==> config.mk <==
export PLATFORM = ihp-sg13g2
export DESIGN_NAME = imem_loader_flat
export DESIGN_NICKNAME = d
export VERILOG_FILES = /design/src/rtl/imem_loader_if.sv /design/src/rtl/imem_loader.sv /design/src/flat_wrapper.sv
export SDC_FILE = /design/constraint.sdc
export NUM_CORES = 1
export LEC_CHECK = 0
export BUFFER_PORTS_ARGS = -buffer_cell sg13g2_buf_2
export CORE_ASPECT_RATIO = 0.8
export CORE_MARGIN = 24
export CORE_UTILIZATION = 30
export DETAILED_ROUTE_END_ITERATION = 6
export GPL_ROUTABILITY_DRIVEN = 0
export PLACE_DENSITY = 0.48
export SETUP_SLACK_MARGIN = 0.3
export SLEW_MARGIN = 20
export SYNTH_ARGS = -nofsm -noshare
export SYNTH_HDL_FRONTEND = slang
export SYNTH_SLANG_ARGS = --single-unit
==> constraint.sdc <==
create_clock -name clk -period 1.09 [get_ports clk]
set_input_delay 0.0545 -clock clk [delete_from_list [all_inputs] [get_ports clk]]
set_output_delay 0.0545 -clock clk [all_outputs]
set_load 0.01 [all_outputs]
==> src/rtl/imem_loader_if.sv <==
// rtl/imem_loader_if.sv - byte stream and instruction memory write port bundle
//
// Signals:
//   in_data  [7:0]  stream byte                           (master -> slave)
//   in_valid        in_data is valid                      (master -> slave)
//   in_ready        loader accepts a byte this cycle      (slave -> master)
//   im_we           instruction memory write enable pulse (slave -> master)
//   im_addr [31:0]  word-aligned byte address of write    (slave -> master)
//   im_wd   [31:0]  word to write                         (slave -> master)
// master: stream source plus instruction memory side; slave: imem_loader.
interface imem_loader_if;
  logic [7:0]  in_data;
  logic        in_valid;
  logic        in_ready;
  logic        im_we;
  logic [31:0] im_addr;
  logic [31:0] im_wd;

  modport master (
    output in_data, in_valid,
    input  in_ready, im_we, im_addr, im_wd
  );

  modport slave (
    input  in_data, in_valid,
    output in_ready, im_we, im_addr, im_wd
  );
endinterface

==> src/rtl/imem_loader.sv <==
// rtl/imem_loader.sv - boot-time byte-stream loader for instruction memory
//
// Accepts a stream of: 2-byte little-endian word count N, 4N little-endian
// data bytes and, with IMEM_CHECKSUM_EN defined, one XOR checksum byte.
// Each assembled word is written to consecutive word-aligned addresses.
// The CPU is held in reset until the load completes.
//
// Parameters:
//   ADDR_WIDTH  word-address bits (2^ADDR_WIDTH words of instruction memory)
// Ports:
//   clk        clock, rising edge
//   reset      synchronous active-high reset
//   bus        imem_loader_if.slave: in_data/in_valid/in_ready stream,
//              im_we/im_addr/im_wd write port
//   cpu_reset  high until the load has completed successfully
//   done       load completed successfully
//   error      load rejected (count too large or checksum mismatch)
// Configuration macro: IMEM_CHECKSUM_EN enables the trailing checksum byte.
module imem_loader #(
  parameter int ADDR_WIDTH = 6
) (
  input  logic         clk,
  input  logic         reset,
  imem_loader_if.slave bus,
  output logic         cpu_reset,
  output logic         done,
  output logic         error
);

  typedef enum logic [2:0] {
    HDR0,
    HDR1,
    DATA,
    WRITE,
`ifdef IMEM_CHECKSUM_EN
    CSUM,
`endif
    DONE,
    ERR
  } state_t;

  // State entered once all words are written (or N == 0).
`ifdef IMEM_CHECKSUM_EN
  localparam state_t LOAD_END = CSUM;
`else
  localparam state_t LOAD_END = DONE;
`endif

  localparam logic [16:0]         MAX_WORDS = 17'd1 << ADDR_WIDTH;
  localparam logic [ADDR_WIDTH:0] IDX_ONE   = 1;

  state_t              state;
  state_t              state_nx;
  logic [7:0]          count_lo;
  logic [15:0]         count;
  logic [31:0]         word_q;
  logic [ADDR_WIDTH:0] word_idx;   // one extra bit so N = 2^ADDR_WIDTH fits
  logic [1:0]          byte_cnt;
  logic                accepting;
  logic                accept;
  logic [16:0]         hdr_count;
  logic                last_word;
`ifdef IMEM_CHECKSUM_EN
  logic [7:0]          csum_q;
`endif

  always_comb begin
    accepting = 1'b0;
    case (state)
      HDR0, HDR1, DATA: accepting = 1'b1;
`ifdef IMEM_CHECKSUM_EN
      CSUM:             accepting = 1'b1;
`endif
      default:          accepting = 1'b0;
    endcase
  end

  // Ready depends only on state and reset, never on in_valid.
  assign bus.in_ready = accepting && !reset;
  assign accept       = bus.in_valid && bus.in_ready;

  // Full count as seen while the high header byte is on the bus.
  assign hdr_count = {1'b0, bus.in_data, count_lo};
  assign last_word = (17'(word_idx) + 17'd1) == {1'b0, count};

  assign bus.im_we   = (state == WRITE);
  assign bus.im_addr = 32'({word_idx, 2'b00});
  assign bus.im_wd   = word_q;
  assign cpu_reset   = (state != DONE);
  assign done        = (state == DONE);
  assign error       = (state == ERR);

  always_ff @(posedge clk) begin
    if (reset) begin
      state <= HDR0;
    end else begin
      state <= state_nx;
    end
  end

  always_comb begin
    state_nx = state;
    case (state)
      HDR0: if (accept) state_nx = HDR1;
      HDR1: begin
        if (accept) begin
          if (hdr_count > MAX_WORDS)    state_nx = ERR;
          else if (hdr_count == 17'd0)  state_nx = LOAD_END;
          else                          state_nx = DATA;
        end
      end
      DATA:  if (accept && byte_cnt == 2'd3) state_nx = WRITE;
      WRITE: state_nx = last_word ? LOAD_END : DATA;
`ifdef IMEM_CHECKSUM_EN
      CSUM: begin
        if (accept) state_nx = (bus.in_data == csum_q) ? DONE : ERR;
      end
`endif
      default: state_nx = state;
    endcase
  end

  always_ff @(posedge clk) begin
    if (reset) begin
      count_lo <= 8'd0;
      count    <= 16'd0;
      word_q   <= 32'd0;
      word_idx <= '0;
      byte_cnt <= 2'd0;
`ifdef IMEM_CHECKSUM_EN
      csum_q   <= 8'd0;
`endif
    end else begin
`ifdef IMEM_CHECKSUM_EN
      if (accept) csum_q <= csum_q ^ bus.in_data;
`endif
      if (state == HDR0 && accept) count_lo <= bus.in_data;
      if (state == HDR1 && accept) count <= {bus.in_data, count_lo};
      if (state == DATA && accept) begin
        // Shift in from the top so the first byte ends up in [7:0].
        word_q   <= {bus.in_data, word_q[31:8]};
        byte_cnt <= byte_cnt + 2'd1;
      end
      if (state == WRITE) word_idx <= word_idx + IDX_ONE;
    end
  end

endmodule

==> src/flat_wrapper.sv <==
// flat-port wrapper written by rule: the top's interface ports become plain ports
module imem_loader_flat 
#(
  parameter int ADDR_WIDTH = 6
)
  (clk, reset, cpu_reset, done, error, bus_in_data, bus_in_valid, bus_in_ready, bus_im_we, bus_im_addr, bus_im_wd);
  imem_loader_if bus_i ();
  input  logic clk;
  input  logic reset;
  output logic cpu_reset;
  output logic done;
  output logic error;
  input wire logic [$bits(bus_i.in_data)-1:0] bus_in_data;
  input wire logic [$bits(bus_i.in_valid)-1:0] bus_in_valid;
  output wire logic [$bits(bus_i.in_ready)-1:0] bus_in_ready;
  output wire logic [$bits(bus_i.im_we)-1:0] bus_im_we;
  output wire logic [$bits(bus_i.im_addr)-1:0] bus_im_addr;
  output wire logic [$bits(bus_i.im_wd)-1:0] bus_im_wd;
  assign bus_i.in_data = bus_in_data;
  assign bus_i.in_valid = bus_in_valid;
  assign bus_in_ready = bus_i.in_ready;
  assign bus_im_we = bus_i.im_we;
  assign bus_im_addr = bus_i.im_addr;
  assign bus_im_wd = bus_i.im_wd;
  imem_loader #(.ADDR_WIDTH(ADDR_WIDTH)) u_core (.clk(clk), .reset(reset), .bus(bus_i), .cpu_reset(cpu_reset), .done(done), .error(error));
endmodule
; Yosys cells after proc, flatten, opt, wreduce, memory -nomap -nowiden
; Cells that the tools add are included.
[classes]
add_sub_neg = 3
magnitude_cmp = 1
n_eq_ne = 11
muxes = 8
reduce_logical = 12
[ops]
columns = cell, count
row1 = 3-bit 2-to-1 mux, 6
row2 = 17-bit by 16-bit equality test with 1-bit output, 1
row3 = 17-bit logical NOT, 1
row4 = "16-bit by 7-bit greater-than comparator with 1-bit output, second input constant", 1
row5 = 3-bit case mux with 4 select lines, 1
row6 = "7-bit by 1-bit adder with 8-bit output, second input constant", 1
row7 = "7-bit by 1-bit adder with 7-bit output, second input constant", 1
row8 = "3-bit by 2-bit equality test with 1-bit output, second input constant", 2
row9 = "3-bit equality test, second input constant", 2
row10 = 1-bit logical AND, 6
row11 = "2-bit by 1-bit inequality test with 1-bit output, second input constant", 3
row12 = 4-bit AND reduction, 1
row13 = 4-bit nonzero test, 1
row14 = "3-bit by 1-bit equality test with 1-bit output, second input constant", 1
row15 = 3-bit logical NOT, 1
row16 = "3-bit inequality test, second input constant", 1
row17 = 3-bit OR reduction, 1
row18 = "2-bit by 1-bit adder with 2-bit output, second input constant", 1
row19 = "2-bit equality test, second input constant", 1
row20 = 1-bit logical NOT, 1
row21 = 1-bit 2-to-1 mux, 1
[totals]
reg_bits = 68
input_bits = 11
out_inout_bits = 69
elab_cells = 41

; Depth between registers and ports, before layout
; Gate-level depths: netlist of the first run.
[depth]
depth_word = 8
ltp_mapped = 8
mapped_depth_nobuf = 7

; Least setup slack after synthesis of the first run
; Ideal clock, no wire load.
[synth_timing]
path_kind = register to register
from = register u_core.word_idx[1]
to = register u_core.state[2]
t_arrival_ns = 1.118
slack_ns = -0.145
path_stages_with_launch = 8
cell_sequence = dfrbpq_1 -> buf_16 -> nand4_1 -> nor4_2 -> nand4_1 -> and2_1 -> nor4_2 -> a21o_1
[synth_via]
elab_chain_cells = 4
[synth_rtl]
columns = element, line
row1 = start: declaration, imem_loader.sv:57  ; logic [ADDR_WIDTH:0] word_idx;
row2 = start signal: assignment, imem_loader.sv:144  ; if (state == WRITE) word_idx <= word_idx + IDX_ONE;
row3 = 7-bit by 1-bit adder with 8-bit output, imem_loader.sv:84  ; assign last_word = (17'(word_idx) + 17'd1) == {1'b0, count};
row4 = 17-bit by 16-bit equality test with 1-bit output, imem_loader.sv:84
row5 = 3-bit 2-to-1 mux, imem_loader.sv:113  ; WRITE: state_nx = last_word ? LOAD_END : DATA;
row6 = 3-bit case mux with 4 select lines, imem_loader.sv:103  ; case (state)
row7 = end signal: assignment, imem_loader.sv:97  ; state <= state_nx;
row8 = end: declaration, imem_loader.sv:52  ; state_t state;
; Every way passes these cells.
; A chain may end at the register's enable or synchronous reset.

; Final worst setup path of the first run
[layout_timing]
from = register u_core.word_idx[2]
to = register u_core.state[2]
; Same word-level chain as after synthesis.

==> flow_summary.ini, run 1 <==
[timing]
grt_setup_unrepaired = true
fin_crit_sh_pct = 109
drv_fanout = 1
fmax_mhz = 840
fin_crit_ps = 1190
skew_ps = 3.05
whs_ps = 77.0
slew_viol_final = 0
hold_violations = 0
slew_headroom_pct = 89.7
max_slew.worst_pin.slew_ps = 257
finalSetupViolCount = 4
finalWorstSetupSlack_ps = -100

[global_route]
grt_max_degree = 17
antenna_found_initial = 0
grt_pass1_wl_um = 23200
grt_pass1_vias = 3476
grt_overflow_total = 0
grt_use_total_pct = 5.65

[power_and_ir_drop]
seq_power_share_pct = 49.2
p_leak_uw = 0.698
switching_share_pct = 16.7
internal-power_uw = 5810
p_comb_share_pct = 5.0
p_sw_uw = 1170
power_uw = 6980
ir_drop_v = 0.0227
pwr-share-clk_pct = 45.8
p_per_area_mw_per_mm2 = 692

[floorplanning]
rows = 33
dieArea_mm2 = 0.0368
tap_cells = 0
start_util_pct = 31.0
io_pins = 80
die_h_um = 177
die_w_um = 209
core-area_mm2 = 0.0200

[setup_path]
cp_max_fo = 3
slowest_stage = dfrbpq_2
ff2ff_path_depth = 8
rrSetupSlack_ps = -100
crit_type = register to register
crit_end = u_core.state[2]$_SDFFE_PP0P_
r2r-start = u_core.word_idx[2]$_SDFFE_PP0P_
crit_path_end_kind = register
critPathRequiredTime_ps = 1270
worstSetupStartpointType = register
r2r_end = u_core.state[2]$_SDFFE_PP0P_
cp.arrival_ps = 1370
critPathMaxStageDelay_ps = 200
crit_start = u_core.word_idx[2]$_SDFFE_PP0P_
path_cells = nand4_1 -> buf_2 -> buf_1 -> nor2_2 -> a221oi_1 -> nand3b_1 -> nor4_2 -> a21o_1

[clocking]
cts_tree = done
clk_latency_ps = 290
cts_max_level = 4
clock_sinks = 68
clk_pin_slew_ps = 30
cts_root_buf = buf_8
clockBufferDepth = 2
numCtsBuffers = 17

[layout]
antenna_cells = 0
nets = 627
syn_to_final_growth_pct = 62.8
fill_cells = 1166
layout_common_cells = 80 x nand2_2, 68 x tiehi, 63 x buf_2
final_common_cell = nand2_2
fin_cells = 629
fin_util_pct = 50.4
drive_gt1_share_pct = 44.0

[synthesis]
postSynthAreaPerCell_um2 = 15.5
yosysWarnings = 1
synthDistinctLibCells = 33
synth_area_mm2 = 0.00619
ys_seq_area_share_pct = 53.8
ys.flop_type = dfrbpq_1
synth_cells = 400
ys_ff_latch = 68

[route]
drt_iter0_drc = 124
dr.pass1.iters = 4
wl_per_cell_um = 24.2
avgViaCountPerCell = 5.03
wirelength_um = 15300
ant_nets = 0
drc = 0
num_vias = 3163

[status]
violations = fanout limit, setup timing
outcome = complete, but fails checks

[placed_design]
io_buffers = 54
dp_hpwl_um = 11300
place_inst = 560
pre_cts_ws_ps = -136

[worst_hold_path]
whs_path_depth = 4
min_path_type = primary input to register

[job]
max-cap-violations = 0
kinds of logic (layout without fill, tap and decap cells):
kind of cell,Yosys count,count (layout),synth area share (%)
AOI/OAI and AO/OA,78,78,11.8
xor gates and xnor gates,12,12,2.81
buffers and inverters,57,195,7.41
DFF,68,68,53.8
other,2,93,0.234
and+or+nand+nor,183,183,24.0
stage by stage:
| stage | cell area (µm²) | TNS [ps] |
|---|---|---|
| finish | 10100 | -195 |
| global route | 10100 | -836 |
| CTS | 9800 | -215 |
| detailed placement | 7710 | -231 |
| global placement | 7710 | -153 |
| floorplan | 7200 | -190 |
area by class of cell:
type / count / area [µm²] / share of cell area (%)
clock buffers: 20 / 771 / 7.65
inverters: 12 / 90.7 / 0.899
clock inverters: 12 / 65.3 / 0.648
multi-input cells: 273 / 3030 / 30.0
repair buffers: 151 / 2110 / 21.0
flip-flops and latches: 68 / 3340 / 33.1
tie cells: 93 / 675 / 6.69
cell usage after synthesis (2+ instances only):
master    number  share of area [%]
and2_1         4               0.59
a22oi_1        2               0.35
xnor2_1        7                1.6
nor3_1         7                1.0
nor2_1        19                2.2
nand4_1        4               0.70
inv_1         12                1.1
or2_1          2               0.29
nand3b_1       2               0.41
a221oi_1       3               0.70
nor3_2         2               0.53
nor4_1         5               0.88
nand2b_1       3               0.44
buf_1         39                4.6
dfrbpq_1      68                 54
nand2_1      123                 14
o21ai_1        8                1.2
nand3_1        5               0.73
xor2_1         5                1.2
nor4_2         2               0.70
buf_2          3               0.44
a21oi_1       64                9.4
per-layer routing:
metal	track usage (%)	vias up	wire length [µm]
Metal2	13.0	1439	7950
Metal1	-	1710	-
Metal3	9.90	14	7200
Metal5	0	-	0
Metal4	0	0	102
sequential cells by signal, summed over array words and instances (netlist names):
signal / flops
u_core.count_lo: 8
u_core.count: 16
u_core.bus.im_wd: 32
u_core.word_idx: 7
u_core.byte_cnt: 2
u_core.state: 3
worst min-delay path by stage:
stage	startpoint	endpoint	slack, ps
after floorplan	bus_in_data[2]	u_core.bus.im_wd[26]$_SDFFE_PP0P_	160
after global routing	bus_in_data[5]	u_core.count_lo[5]$_SDFFE_PP0P_	80
after CTS	bus_in_valid	u_core.state[0]$_SDFFE_PP0P_	40
after detailed placement	reset	u_core.bus.im_wd[6]$_SDFFE_PP0P_	210
after global placement	reset	u_core.bus.im_wd[6]$_SDFFE_PP0P_	210
final	bus_in_data[0]	u_core.bus.im_wd[24]$_SDFFE_PP0P_	80
critical path: cells and delay by family (launching register included):
kind	cells	cell delay, ps
and+or+nand+nor	4	420
AOI/OAI and AO/OA	2	290
buffers and inverters	2	180
DFF	1	200
power groups by stage:
| stage | clock (µW) | combinational (µW) | sequential [µW] |
|---|---|---|---|
| final | 3200 | 351 | 3430 |
| after global routing | 3360 | 387 | 3430 |
| after CTS | 3260 | 319 | 3430 |
| after detailed placement | 0 | 226 | 3460 |
| after global placement | 0 | 225 | 3460 |
| after floorplan | 0 | 168 | 3460 |
timing repair:
| item | CTS | global route |
|---|---|---|
| endpoints found under the setup margin | 76 | 79 |
| hold buffers | 7 | 0 |
| gates resized for setup | 132 | 35 |
| hold endpoints to repair | 19 | 0 |
| setup buffers | 26 | 4 |
| pin swaps | 42 | 26 |
Note: power is estimated with default switching activity, not from simulation.
==> run 2, diff against run 1 <==
- SETUP_SLACK_MARGIN: 0.3 -> default
==> flow_summary.ini, run 2 (synthesized netlist as in run 1, its figures left out) <==
[placed_design]
place_inst = 558
io_buffers = 54
place_area_mm2 = 0.00747
dp_hpwl_um = 11000

[timing]
drv_fanout = 1
slew_headroom_pct = 92.9
whs_ps = 52.9
grt_setup_unrepaired = true
max_slew.worst_pin.slew_ps = 177
finalWorstSetupSlack_ps = -98.9
fin_crit_ps = 1190
tns_ps = -159
finalSetupViolCount = 2
skew_ps = 3.09
fin_crit_sh_pct = 109
fmax_mhz = 841
hold_violations = 0
slew_viol_final = 0

[layout]
nets = 596
final_cell_area_mm2 = 0.00848
syn_to_final_growth_pct = 37.0
fin_util_pct = 42.4
fin_cells = 595
largest_reg_flops = 32
layout_common_cells = 120 x nand2_1, 68 x tiehi, 65 x dfrbpq_1
drive_gt1_share_pct = 18.2
antenna_cells = 0
final_common_cell = nand2_1

[route]
wl_metal3_um = 6510
wl_metal2_um = 7140
dr.pass1.iters = 4
num_vias = 2933
drc = 0
wirelength_um = 13700
ant_nets = 0
wl_metal4_um = 64
drt_iter0_drc = 79
avgViaCountPerCell = 4.93
wl_per_cell_um = 23.0

[floorplanning]
dieArea_mm2 = 0.0368
die_w_um = 209
start_util_pct = 31.0
core-area_mm2 = 0.0200
rows = 33
io_pins = 80
tap_cells = 0
die_h_um = 177

[setup_path]
critPathRequiredTime_ps = 1270
crit_type = register to register
cp_max_fo = 3
worstSetupStartpointType = register
crit_path_end_kind = register
cp.arrival_ps = 1370

[status]
outcome = complete, but fails checks
violations = fanout limit, setup timing

[clocking]
clk_pin_slew_ps = 30
numCtsBuffers = 17
clock_sinks = 68
cts_tree = done
clk_latency_ps = 290
clockBufferDepth = 2
cts_root_buf = buf_8
cts_max_level = 4

[power_and_ir_drop]
p_per_area_mw_per_mm2 = 807
ir_drop_v = 0.0117
p_leak_uw = 0.759

[global_route]
antenna_found_initial = 0
grt_use_total_pct = 5.20
grt_overflow_total = 0
grt_pass1_wl_um = 21500
grt_pass1_vias = 3256
grt_max_degree = 17

[worst_hold_path]
min_path_type = primary input to register

[job]
max-cap-violations = 0
## run 2: cell types whose count changed in the layout (fill, tap and decap cells not counted), sizes merged
cell	previous run	this run
dlygate4sd3	7	8
buf	164	129
## run 2: final cells by class
cell class | instances | area, µm²
repair buffers | 120 | 1170
flip-flops and latches | 68 | 3340
tie cells | 93 | 675
fillers | 1266 | 11500
multi-input cells | 273 | 2420
clock inverters | 12 | 65.3
clock buffers | 17 | 749
inverters | 12 | 72.6
## run 2: timing repair
item / CTS / global route
endpoints found under the hold margin: 24 / 0
pin swaps: 9 / 2
setup buffers: 1 / 0
endpoints found under the setup margin: 7 / 60
hold buffers: 8 / 0
gates cloned: 0 / 0
gates resized for setup: 9 / 9
## run 2: final timing paths
check                           slack (ps)  cells after the start                           endpoint                        startpoint
worst max-delay path                  -100                      7       u_core.state[2]$_SDFFE_PP0P_   u_core.word_idx[0]$_SDFFE_PP0P_
worst min register to register         300                      2   u_core.bus.im_wd[6]$_SDFFE_PP0P_  u_core.bus.im_wd[6]$_SDFFE_PP0P_
worst max register to register        -100                      7       u_core.state[2]$_SDFFE_PP0P_   u_core.word_idx[0]$_SDFFE_PP0P_
worst min-delay path                    50                      3  u_core.bus.im_wd[29]$_SDFFE_PP0P_                             reset
## run 2: critical path, cell delays in order (launching register included)
cell	delay, ps
dfrbpq_1	180
nand4_1	120
buf_2	120
nor4_2	120
a221oi_1	120
and2_1	120
nor4_2	160
a21o_1	130
## run 2: through the flow
| stage | worst slack, ps | total power, µW |
|---|---|---|
| 2_1_floorplan | -113 | 3610 |
| 5_1_grt | -188 | 7060 |
| 4_1_cts | -101 | 6890 |
| 6_report | -98.9 | 6840 |
| 3_5_place_dp | -132 | 3670 |
| 3_3_place_gp | -96.5 | 3670 |
## run 2: power by group
group	internal (µW)	total, µW	switching (µW)
registers	3410	3430	12.0
logic	84.2	248	164
clock network	2230	3170	942
total	5720	6840	1120
## run 2: per-layer routing
metal | part of all wire, % | up-vias | global-route usage, %
Metal1 | - | 1633 | -
Metal2 | 52 | 1294 | 12.1
Metal4 | 0.47 | 0 | 0
Metal5 | 0 | - | 0
Metal3 | 47 | 6 | 9.00
==> run 3, diff against run 2 <==
- ABC_AREA: default -> 1
==> flow_summary.ini, run 3 <==
[worst_hold_path]
min_from = reset
min_path_type = primary input to register
holdPathEnd = u_core.state[2]$_SDFFE_PP0P_
whs_path_depth = 3

[power_and_ir_drop]
p_sw_uw = 1280
pwr-share-clk_pct = 43.0
p_per_area_mw_per_mm2 = 815
p_leak_uw = 0.693
p_comb_share_pct = 8.0
internal-power_uw = 6020
ir_drop_v = 0.0111
switching_share_pct = 17.5
seq_power_share_pct = 49.1

[clocking]
clk_pin_slew_ps = 30
numCtsBuffers = 17
cts_root_buf = buf_8
clock_sinks = 68
clockBufferDepth = 2
clk_latency_ps = 290
cts_tree = done
cts_max_level = 4

[setup_path]
rrSetupSlack_ps = -80
crit_type = register to register
worstSetupStartpointType = register
cp.arrival_ps = 1340
critPathMaxStageDelay_ps = 210
critical_path_buf_inv_count = 2
cp_max_fo = 4
r2r_end = u_core.state[2]$_SDFFE_PP0P_
r2r-start = u_core.word_idx[0]$_SDFFE_PP0P_
path_cells = nand2_2 -> buf_1 -> buf_1 -> nand3_1 -> nand2_1 -> nor2_1 -> nand2_1 -> nor2_2 -> nand2_2 -> nor2b_2 -> nand3_1 -> nand2_1 -> nand2_2 -> a21oi_2
crit_path_end_kind = register
ff2ff_path_depth = 14
critPathRequiredTime_ps = 1260
slowest_stage = dfrbpq_2
crit_family = simple AND/OR/NAND/NOR gates

[synthesis]
ys_ff_latch = 68
synth.top_cell.area_share_pct = 55.7
synth.largest_area_cell = dfrbpq_1
synth.most_common_cell = dfrbpq_1
yosysWarnings = 1
synth_commonest_cells = 68 x dfrbpq_1, 66 x o21ai_1, 64 x a21oi_1
synth_area_leaders = dfrbpq_1 56%, o21ai_1 10%, a21oi_1 9.7%
synthDistinctLibCells = 29
synth_area_mm2 = 0.00598
ys_seq_area_share_pct = 55.7
synth_cells = 375
postSynthAreaPerCell_um2 = 15.9
ys.flop_type = dfrbpq_1

[timing]
finalSetupViolCount = 17
fin_crit_sh_pct = 107
hold_violations = 0
whs_ps = 18.5
grt_setup_unrepaired = true
fin_crit_ps = 1170
fmax_mhz = 856
slew_headroom_pct = 86.1
finalWorstSetupSlack_ps = -77.8
slew_viol_final = 0
max_slew.worst_pin.slew_ps = 349
drv_fanout = 1
skew_ps = 3.80

[global_route]
grt_overflow_total = 0
grt_pass1_wl_um = 20200
grt_pass1_vias = 3067
grt_max_degree = 17
grt_use_total_pct = 5.05
antenna_found_initial = 0

[layout]
final_common_cell = buf_1
largest_reg_flops = 32
drive_gt1_share_pct = 22.1
antenna_cells = 0
nets = 608
fin_cells = 607
final_cell_area_mm2 = 0.00894
syn_to_final_growth_pct = 49.6
layout_common_cells = 70 x buf_1, 68 x tiehi, 66 x o21ai_1

[route]
drc = 0
wl_per_cell_um = 22.3
num_vias = 2960
drt_iter0_drc = 92
dr.pass1.iters = 4
ant_nets = 0
wirelength_um = 13500
avgViaCountPerCell = 4.88

[status]
outcome = complete, but fails checks
violations = fanout limit, setup timing

[placed_design]
place_area_mm2 = 0.00755
pre_cts_ws_ps = -88.3
io_buffers = 54
dp_hpwl_um = 10700
place_inst = 560

[job]
max-cap-violations = 0

[floorplanning]
dieArea_mm2 = 0.0359
tap_cells = 0
die_w_um = 206
rows = 32
core-area_mm2 = 0.0190
start_util_pct = 31.4
die_h_um = 174
io_pins = 80
run 3: cell types whose count changed after synthesis, moves of 4 or more:
cell     before  now
nand2_1     123   22
nand3_1       5   10
nor2_1       19   11
buf_2         3    7
xor2_1        5    0
nand2_2       0    4
buf_1        39   33
inv_1        12   44
o21ai_1       8   66
run 3: metal layers:
metal,GRT usage [%],wire length [µm],vias up
Metal4,0,74,2
Metal3,8.79,6240,19
Metal5,0,5,-
Metal2,11.7,7220,1295
Metal1,-,-,1644
run 3: tightest hold or removal path, stage by stage:
cell and delay [ps]:
buf_2 70, buf_1 110, a21oi_2 40
run 3: power by group through the flow:
stage / Clock (µW) / Sequential [µW] / Combinational (µW)
after CTS: 3210 / 3580 / 531
after detailed placement: 0 / 3600 / 506
final: 3130 / 3580 / 580
after global placement: 0 / 3600 / 504
after floorplan: 0 / 3610 / 316
after global routing: 3310 / 3590 / 649
run 3: stage by stage:
step	TNS [ps]	power (µW)	util, %
final	-312	7290	47.0
after global routing	-4250	7540	47.0
after CTS	-178	7310	44.8
after detailed placement	-231	4110	39.7
after global placement	-216	4110	39.7
after floorplan	-35.1	3920	-
run 3: kinds of logic after synthesis:
group / count (synthesis) / synth area share, %
AOI/OAI and AO/OA: 134 / 20.7
other: 2 / 0.243
and+or+nand+nor: 74 / 11.1
xor gates and xnor gates: 7 / 1.70
DFF: 68 / 55.7
buffers and inverters: 90 / 10.5
run 3: layout make-up:
class	instances	area, µm²
clock buffer	17	749
fill	1161	10100
sequential	68	3340
tie	93	675
multi-input combinational	215	2050
inverter	47	270
clock inverter	12	65.3
timing repair buffer	155	1790
run 3: worst max-delay path by stage:
stage | end | cells past startpoint | startpoint
after global placement | u_core.state[2]$_SDFFE_PP0P_ | 10 | u_core.word_idx[2]$_SDFFE_PP0P_
after CTS | u_core.state[2]$_SDFFE_PP0P_ | 10 | u_core.word_idx[0]$_SDFFE_PP0P_
final | u_core.state[2]$_SDFFE_PP0P_ | 14 | u_core.word_idx[0]$_SDFFE_PP0P_
after floorplan | u_core.state[2]$_SDFFE_PP0P_ | 11 | u_core.word_idx[0]$_SDFFE_PP0P_
after detailed placement | u_core.state[2]$_SDFFE_PP0P_ | 9 | u_core.word_idx[2]$_SDFFE_PP0P_
after global routing | u_core.state[1]$_SDFFE_PP0P_ | 10 | u_core.word_idx[0]$_SDFFE_PP0P_
run 3: timing repair:
item | in CTS | in global routing
gates cloned | 0 | 0
gates resized for setup | 13 | 34
pin swaps | 3 | 10
hold buffers | 1 | 0
hold endpoints to repair | 2 | 0
endpoints found under the setup margin | 13 | 61
setup buffers | 5 | 12
